==> config.mk <==
export PLATFORM = ihp-sg13g2
export DESIGN_NAME = cd_multi_divider
export DESIGN_NICKNAME = d
export VERILOG_FILES = /design/src/rtl/cd_multi_divider.sv
export SDC_FILE = /design/constraint.sdc
export NUM_CORES = 1
export LEC_CHECK = 0
export BUFFER_PORTS_ARGS = -buffer_cell sg13g2_buf_2
export CAP_MARGIN = 25
export CORE_MARGIN = 30
export CORE_UTILIZATION = 65
export DETAILED_ROUTE_END_ITERATION = 12
export PLACE_DENSITY = 0.93
export SLEW_MARGIN = 15
export SYNTH_ARGS = -nofsm -noshare
export SYNTH_HDL_FRONTEND = slang
export SYNTH_SLANG_ARGS = --single-unit
export TNS_END_PERCENT = 50
==> constraint.sdc <==
create_clock -name clk -period 3.45 [get_ports clk]
set_input_delay 0.345 -clock clk [delete_from_list [all_inputs] [get_ports clk]]
set_output_delay 0.345 -clock clk [all_outputs]
set_load 0.05 [all_outputs]
==> src/rtl/cd_multi_divider.sv <==
// cd_multi_divider: N-channel programmable clock divider with a shared config port.
// Each channel divides clk by 2*(limit+1). A new limit is staged in a shadow register
// and applied only at a falling boundary of clk_out, so no output pulse is ever cut short
// by a limit change. An enable-mask register gates each channel.
// Optional feature macro: CDM_TICK_EN adds the tick output (one pulse per rising clk_out).
module cd_multi_divider #(
   parameter int                NUM_CH            = 4,
   parameter int                WIDTH_LIMIT       = 24,
   parameter int                WIDTH_CONFIG_ADDR = 4,
   parameter int                WIDTH_CONFIG_DATA = 24,
   parameter int                RST_LIMIT         = 1,
   parameter logic [NUM_CH-1:0] RST_EN            = '1
) (
   input  logic                         clk,
   input  logic                         rst,
   input  logic [WIDTH_CONFIG_ADDR-1:0] c_addr,
   input  logic [WIDTH_CONFIG_DATA-1:0] c_data,
   input  logic                         c_valid,
   output logic                         c_ready,
   output logic                         c_err,
`ifdef CDM_TICK_EN
   output logic [NUM_CH-1:0]            clk_out,
   output logic [NUM_CH-1:0]            tick
`else
   output logic [NUM_CH-1:0]            clk_out
`endif
);

   // Address of the enable-mask register; channel limits occupy 0..NUM_CH-1.
   localparam logic [WIDTH_CONFIG_ADDR-1:0] ADDR_EN  = WIDTH_CONFIG_ADDR'(NUM_CH);
   localparam logic [WIDTH_LIMIT-1:0]       LIMIT_RV = WIDTH_LIMIT'(RST_LIMIT);

   logic [NUM_CH-1:0]      en;
   logic [NUM_CH-1:0]      pending;
   logic [WIDTH_LIMIT-1:0] cnt    [NUM_CH];
   logic [WIDTH_LIMIT-1:0] limit  [NUM_CH];
   logic [WIDTH_LIMIT-1:0] shadow [NUM_CH];
   logic                   busy;
   logic                   accept;

   // Back-pressure a limit write while that channel still has an unapplied shadow.
   always_comb begin
      // NOTE: every variable gets a default first so no path leaves it unassigned (no latch).
      busy = 1'b0;
      for (int i = 0; i < NUM_CH; i++) begin
         if (pending[i] && (c_addr == WIDTH_CONFIG_ADDR'(i))) busy = 1'b1;
      end
      c_ready = ~rst & ~busy;
   end

   assign accept = c_valid & c_ready;

   // Enable mask register and out-of-range error pulse.
   always_ff @(posedge clk) begin
      // NOTE: sequential state uses non-blocking assignments so all registers update together.
      if (rst) begin
         en    <= RST_EN;
         c_err <= 1'b0;
      end else begin
         c_err <= accept && (c_addr > ADDR_EN);
         if (accept && (c_addr == ADDR_EN)) en <= c_data[NUM_CH-1:0];
      end
   end

   // Per-channel counter, output toggle, shadow staging and glitch-free limit apply.
   always_ff @(posedge clk) begin
      if (rst) begin
         // NOTE: these arrays are control state with defined reset values, so they are reset
         // explicitly; they are small register files, not RAM.
         for (int i = 0; i < NUM_CH; i++) begin
            cnt[i]    <= '0;
            limit[i]  <= LIMIT_RV;
            shadow[i] <= LIMIT_RV;
         end
         pending <= '0;
         clk_out <= '0;
`ifdef CDM_TICK_EN
         tick    <= '0;
`endif
      end else begin
         for (int i = 0; i < NUM_CH; i++) begin
`ifdef CDM_TICK_EN
            tick[i] <= en[i] && (cnt[i] == limit[i]) && !clk_out[i];
`endif
            if (en[i]) begin
               if (cnt[i] == limit[i]) begin
                  cnt[i]     <= '0;
                  clk_out[i] <= ~clk_out[i];
                  // Falling boundary: the old period is complete, safe to switch limits.
                  if (clk_out[i] && pending[i]) begin
                     limit[i]   <= shadow[i];
                     pending[i] <= 1'b0;
                  end
               end else begin
                  cnt[i] <= cnt[i] + WIDTH_LIMIT'(1);
               end
            end else begin
               cnt[i]     <= '0;
               clk_out[i] <= 1'b0;
               if (pending[i]) begin
                  limit[i]   <= shadow[i];
                  pending[i] <= 1'b0;
               end
            end
            // A write is never accepted while pending is set, so it cannot collide with an apply.
            if (accept && (c_addr == WIDTH_CONFIG_ADDR'(i))) begin
               shadow[i]  <= c_data[WIDTH_LIMIT-1:0];
               pending[i] <= 1'b1;
            end
         end
      end
   end

endmodule

==> results of run 1 <==
## logic make-up (layout without fill, tap and decap cells)
| kind of cell | Yosys count | after routing | share of synthesized area [%] |
|---|---|---|---|
| compound gates | 116 | 116 | 3.99 |
| flops | 301 | 301 | 55.5 |
| simple gates | 577 | 577 | 18.3 |
| mux | 97 | 97 | 6.70 |
| buf+inv | 128 | 191 | 5.05 |
| other cells | 1 | 301 | 0.0273 |
| xor+xnor | 190 | 190 | 10.4 |
## report_power, final
group / internal (W) / switching [W]
registers: 0.00477 / 0.0000360
clock network: 0.00189 / 0.000998
logic: 0.0000654 / 0.000180
total: 0.00672 / 0.00121
## worst min path at each step
stage	start	slack (ns)	depth (start not counted)	to
3_5_place_dp	shadow[1][22]	0.29	2	shadow[1][22]
4_1_cts	c_valid	0.23	3	c_err
5_1_grt	c_valid	0.23	3	c_err
2_1_floorplan	shadow[1][10]	0.27	2	shadow[1][10]
3_3_place_gp	shadow[1][23]	0.28	2	shadow[1][23]
6_report	c_valid	0.25	3	c_err
## cell type report
| type | count | area, sq um | area share, % |
|---|---|---|---|
| sequential | 301 | 14700 | 48.3 |
| multi-input combinational | 980 | 10500 | 34.3 |
| tie | 301 | 2180 | 7.16 |
| clock buffer | 50 | 2050 | 6.72 |
| timing repair buffer | 123 | 958 | 3.14 |
| inverter | 18 | 98.0 | 0.321 |
## metal layers
layer,track usage [%],share of wire (%)
Metal4,0.750,6.3
Metal2,24.8,56
Metal5,0,0
Metal3,12.4,38
## state kept, by name, summed over array words and instances, names as in the netlist
signal and flops:
c_err 1, shadow 96, cnt 96, en 4, clk_out 4, pending 4, limit 96
## Yosys cell counts, types with 8 or more instances
library cell,n
dfrbpq_1,301
nand2_1,223
xor2_1,135
nor2_1,116
o21ai_1,101
mux2_1,96
nor2b_1,96
buf_1,59
xnor2_1,55
nand3_1,33
nand4_1,23
nor4_1,23
buf_8,19
buf_2,18
inv_1,18
and2_1,15
buf_4,14
and3_1,13
a21oi_1,11
nor3_1,10
and4_1,9
or2_1,8
## critical path, cell delays in order, from the launching register on
cell	delay, ns
dfrbpq_1	0.24
xor2_1	0.14
nor4_1	0.23
nand4_1	0.20
nor2_1	0.21
a22oi_1	0.31
buf_1	0.24
buf_1	0.22
mux2_1	0.18
## per-stage QoR
| stage | power, W | hold WS, ns | instances | setup WS [ns] |
|---|---|---|---|---|
| after detailed placement | 0.00507 | 0.285 | 1723 | 1.29 |
| final | 0.00794 | 0.254 | 1773 | 1.36 |
| after CTS | 0.00793 | 0.232 | 1773 | 1.39 |
| after global placement | 0.00506 | 0.283 | 1723 | 1.39 |
| after global routing | 0.00810 | 0.227 | 1773 | 1.25 |
| after floorplan | 0.00500 | 0.272 | 1710 | 2.04 |
==> reports/results.txt, run 1 <==
status -> completed
R2R Setup Slk -> 1.36 ns
Max FO, Critical Path -> 8
Worst EP required -> 3.63 ns
worst setup path end -> limit[3][14]
Syn. warnings -> 1
post-synthesis sequential area ratio -> 55.5%
Via Count -> 10398
Routed Metal2 length -> 26.6 mm
reg2reg start -> cnt[3][12]
final net count -> 1803
fin area -> 0.0305 sq mm
max-fanout violation count -> 0
Die X -> 262 um
Post-Syn Area -> 0.0266 sq mm
Final min period -> 2.09 ns
Hold Buf Count CTS -> 0
VDD IR-drop max -> 0.00554 V
crit share post-route -> 60.5%
prevailing post-synth register cell -> dfrbpq_1
Critical Path AT -> 2.27 ns
CTS clk-pin slew, worst paths -> 0.02 ns
R2R Path End -> limit[3][14]
power per standard cell area -> 260 mW/mm^2
IO Port Bufs -> 36
RSZ-0062 raised after global routing -> false
Final Slew Violations -> 0
slew at the pin with the worst max-slew slack -> 0.425 ns
HP Class -> input pin to flop
largest area contributor in the netlist -> dfrbpq_1
CP startpoint -> cnt[3][12]
Synth top area share -> 55.5%
Pre-Repair DR Iteration Count -> 4
Max H-tree Level -> 3
CP Capture Type -> flop
post-cts sizing count -> 0
number of global-route vias before repair -> 10524
antenna-violating nets left -> 0
FILL cells -> 1490
drt initial violations -> 789
average cell area after synthesis -> 18.8 sq um
Max-Cap Viols -> 0
initial antenna violation count -> 0
cts bufs inserted -> 47
Layout Skew -> 0.00929 ns
final WL -> 47.5 mm
Setup TNS Final -> 0 ns
Initial Util -> 65.8%
die footprint -> 0.0687 sq mm
Final Util -> 75.5%
Area Growth Syn to Fin -> 14.8%
cells on worst reg2reg path -> 8
Total GRT Usage -> 9.14%
CTS tree -> done
routed len/inst -> 26.8 um
pin count of the biggest net entering global routing -> 9
gr ovfl total -> 0
Placeable Area -> 0.0404 sq mm
synth top area cells -> dfrbpq_1 (56%), xor2_1 (7.4%), mux2_1 (6.6%), nand2_1 (6.1%), o21ai_1 (3.5%)
first-pass GRT wire length -> 74.3 mm
Mapped Cells -> 1410
share of layout cells above drive strength 1 -> 5.25%
latest clock arrival within the worst-skew pair -> 0.31 ns
Metal4 WL -> 2.98 mm
Hold Violations, Final -> 0
worst rel slew slack -> 83.1%
critical path type -> flop to flop
Distinct cells, synth -> 29
GPL Wtd Cong -> 0.482
Tap Count -> 0
clock buffer depth -> 3
# Post-CTS Setup Buffers -> 0
Post-DP Area -> 0.0284 sq mm
remaining routing DRC violations -> 0
Die H -> 262 um
Lkg Pwr -> 837 nW
site row count -> 53
root buffer cell -> buf_8
detailed placer's ending HPWL -> 34.2 mm
clock sinks -> 301
Startpoint Class -> flop
Ant. Diodes -> 0
Metal3 WL post-DR -> 17.9 mm
Final setup viols -> 0
IO Pins -> 37
Fmax achieved -> 479 MHz
#FFs+latches synth -> 301
commonest non-fill, non-tap cells in the layout -> dfrbpq_1 (301), tiehi (301), nand2_1 (223)
vias per cell -> 5.86
Note: power is estimated with default switching activity, not from simulation.
==> inputs of run 2 (changes only) <==
ABC_AREA = 1   (was unset)
CORE_UTILIZATION = 55   (was 65)
PLACE_DENSITY = 0.85   (was 0.93)
clock period = 1.7 ns   (was 3.45 ns; I/O delays follow)
==> reports/results.txt, run 2 <==
status -> finished, violations left (was completed)
failing checks -> setup timing
most frequent cell after synthesis -> dfrbpq_1 (unchanged)
power per standard cell area -> 528 mW/mm^2 (was 260 mW/mm^2)
pin count of the biggest net entering global routing -> 9 (unchanged)
drt initial violations -> 665 (was 789)
Post-synth top cells -> dfrbpq_1 (301), nand2_1 (248), inv_1 (227) (was dfrbpq_1 (301), nand2_1 (223), xor2_1 (135))
VDD IR-drop max -> 0.0170 V (was 0.00554 V)
Final Slew Violations -> 0 (unchanged)
Max H-tree Level -> 3 (unchanged)
final hold slack -> 0.0351 ns (was 0.254 ns)
FILL cells -> 1867 (was 1490)
Final WS setup -> -0.0399 ns (was 1.36 ns)
Syn. warnings -> 1 (unchanged)
prevailing post-synth register cell -> dfrbpq_1 (unchanged)
latest clock arrival within the worst-skew pair -> 0.31 ns (about the same)
CTS tree -> done (unchanged)
RSZ-0062 raised after global routing -> true (was false)
vias per cell -> 5.50 (was 5.86)
detailed placer's ending HPWL -> 33.5 mm (was 34.2 mm)
Via Count -> 10884 (was 10398)
cts bufs inserted -> 47 (unchanged)
Distinct cells, synth -> 29 (unchanged)
Comb power frac -> 3.6% (was 3.1%)
Tap Count -> 0 (unchanged)
routed len/inst -> 23.4 um (was 26.8 um)
Ant. Diodes -> 0 (unchanged)
share of layout cells above drive strength 1 -> 13.7% (was 5.25%)
Hold Violations, Final -> 0 (unchanged)
Synth top area share -> 60.1% (was 55.5%)
Critical Path AT -> 1.93 ns (was 2.27 ns)
Lkg Pwr -> 1030 nW (was 837 nW)
Die H -> 271 um (was 262 um)
fin area -> 0.0306 sq mm (was 0.0305 sq mm)
CTS clk-pin slew, worst paths -> 0.03 ns (was 0.02 ns)
number of global-route vias before repair -> 10438 (was 10524)
Die X -> 271 um (was 262 um)
root buffer cell -> buf_8 (unchanged)
antenna-violating nets left -> 0 (unchanged)
post-synthesis sequential area ratio -> 60.1% (was 55.5%)
IO Port Bufs -> 36 (unchanged)
Startpoint Class -> flop (unchanged)
Initial Util -> 56.0% (was 65.8%)
Internal Power -> 0.0137 W (was 0.00672 W)
Pre-Repair DR Iteration Count -> 5 (was 4)
final net count -> 2009 (was 1803)
average cell area after synthesis -> 16.6 sq um (was 18.8 sq um)
Worst EP required -> 1.89 ns (was 3.63 ns)
Placeable Area -> 0.0438 sq mm (was 0.0404 sq mm)
commonest non-fill, non-tap cell in the layout -> tiehi
slew at the pin with the worst max-slew slack -> 0.283 ns (was 0.425 ns)
die footprint -> 0.0735 sq mm (was 0.0687 sq mm)
clock buffer depth -> 3 (unchanged)
remaining routing DRC violations -> 0 (unchanged)
CP Capture Type -> flop (unchanged)
Layout Skew -> 0.0137 ns (was 0.00929 ns)
Mapped Cells -> 1474 (was 1410)
Post-DP Area -> 0.0276 sq mm (was 0.0284 sq mm)
initial antenna violation count -> 0 (unchanged)
Total GRT Usage -> 7.89% (was 9.14%)
largest area contributor in the netlist -> dfrbpq_1 (unchanged)
synth top area cells -> dfrbpq_1 (60%), nand2_1 (7.3%), o21ai_1 (7.2%), inv_1 (5.0%), nor3_1 (3.7%) (was dfrbpq_1 (56%), xor2_1 (7.4%), mux2_1 (6.6%), nand2_1 (6.1%), o21ai_1 (3.5%))
final WL -> 46.3 mm (was 47.5 mm)
commonest non-fill, non-tap cells in the layout -> tiehi (301), dfrbpq_1 (283), inv_1 (217) (was dfrbpq_1 (301), tiehi (301), nand2_1 (223))
gr ovfl total -> 0 (unchanged)
crit share post-route -> 102% (was 60.5%)
Psw -> 0.00249 W (was 0.00121 W)
Post-Syn Area -> 0.0245 sq mm (was 0.0266 sq mm)
first-pass GRT wire length -> 69.2 mm (was 74.3 mm)
Area Growth Syn to Fin -> 24.9% (was 14.8%)
site row count -> 55 (was 53)
Max-Cap Viols -> 0 (unchanged)
Fmax achieved -> 575 MHz (was 479 MHz)
Final setup viols -> 7 (was 0)
#FFs+latches synth -> 301 (unchanged)
IO Pins -> 37 (unchanged)
Max FO, Critical Path -> 5 (was 8)
biggest regs -> cnt x96, limit x96, shadow x96 (unchanged)
max-fanout violation count -> 0 (unchanged)
Sequential Power Share -> 60.0% (was 60.5%)
critical path type -> flop to flop (unchanged)
clock sinks -> 301 (unchanged)
worst rel slew slack -> 88.7% (was 83.1%)
GPL Wtd Cong -> 0.476 (was 0.482)
Switching Share -> 15.4% (was 15.3%)
HP Class -> input pin to flop (unchanged)
clock share of power -> 36.3% (was 36.4%)
Final min period -> 1.74 ns (was 2.09 ns)
## run 2: cell count changes after synthesis, sizes merged, moves of 12 or more
cell    before  now
nor4        27    8
nor2b       96   18
xor2       135   34
nand3       33   19
a22oi        4   18
inv         18  227
nand2b       1   13
nor3        12  112
nand2      223  254
o21ai      101  195
buf        110   49
mux2        96    0
and3        13    0
## run 2: cell families (layout without fill, tap and decap cells)
| group | after synthesis | after routing | share of synthesized area [%] |
|---|---|---|---|
| simple gates | 577 | 577 | 19.4 |
| flops | 301 | 301 | 60.1 |
| buf+inv | 276 | 481 | 6.56 |
| compound gates | 235 | 235 | 8.86 |
| xor+xnor | 84 | 84 | 4.97 |
| other cells | 1 | 301 | 0.0296 |
## run 2: path summary, 6_finish.rpt
check	from	end	slack, ns	cells after the start
hold reg to reg	cnt[3][0]	cnt[3][0]	0.27	1
setup / recovery	cnt[1][1]	cnt[1][22]	-0.04	12
setup reg to reg	cnt[1][1]	cnt[1][22]	-0.04	12
hold / removal	c_valid	c_err	0.04	3
## run 2: critical path, stage by stage (launching register included)
cell and delay [ns]:
dfrbpq_2 0.19, nand2_2 0.06, nor3_2 0.08, nand4_1 0.16
nor3_2 0.13, nand4_1 0.23, nor3_2 0.16, nand4_1 0.11
buf_2 0.11, nor3_2 0.16, and2_1 0.15, nor2_2 0.04
nor2_2 0.04
## run 2: final cells by class
cell class / instances / area [sq um] / area share, %
multi-input combinational: 896 / 8550 / 27.9
timing repair buffer: 204 / 1810 / 5.90
sequential: 301 / 14800 / 48.3
clock buffer: 50 / 2050 / 6.70
inverter: 227 / 1250 / 4.09
tie: 301 / 2180 / 7.13
## run 2: metal layers
layer	wire length (um)	up-vias	global-route usage (%)
Metal1	-	5661	-
Metal4	2550	2	0.217
Metal3	17700	369	11.2
Metal5	1	-	0
Metal2	26100	4852	21.3
## run 2: timing repair
item,CTS,global route
pin swaps,8,46
hold endpoints to repair,0,0
resized for setup,14,127
setup endpoints to repair,61,155
hold buffers,0,0
setup buffers,6,41
## run 2: stage by stage
step	instances	setup TNS (ns)	setup WS, ns	utilization (%)	total power, W
2_1_floorplan	1774	0	0.0256	-	0.0101
4_1_cts	1938	-0.0429	-0.0190	68.0	0.0161
5_1_grt	1979	-4.62	-0.136	69.9	0.0165
6_report	1979	-0.143	-0.0399	69.9	0.0162
3_3_place_gp	1881	-1.04	-0.0379	63.0	0.0103
3_5_place_dp	1882	-5.48	-0.139	63.0	0.0103
## run 2: power groups by stage
| stage | sequential, W | clock [W] | combinational [W] |
|---|---|---|---|
| after floorplan | 0.00980 | 0 | 0.000286 |
| after global placement | 0.00977 | 0 | 0.000504 |
| after detailed placement | 0.00978 | 0 | 0.000517 |
| after CTS | 0.00970 | 0.00588 | 0.000531 |
| after global routing | 0.00971 | 0.00613 | 0.000652 |
| final | 0.00971 | 0.00588 | 0.000589 |
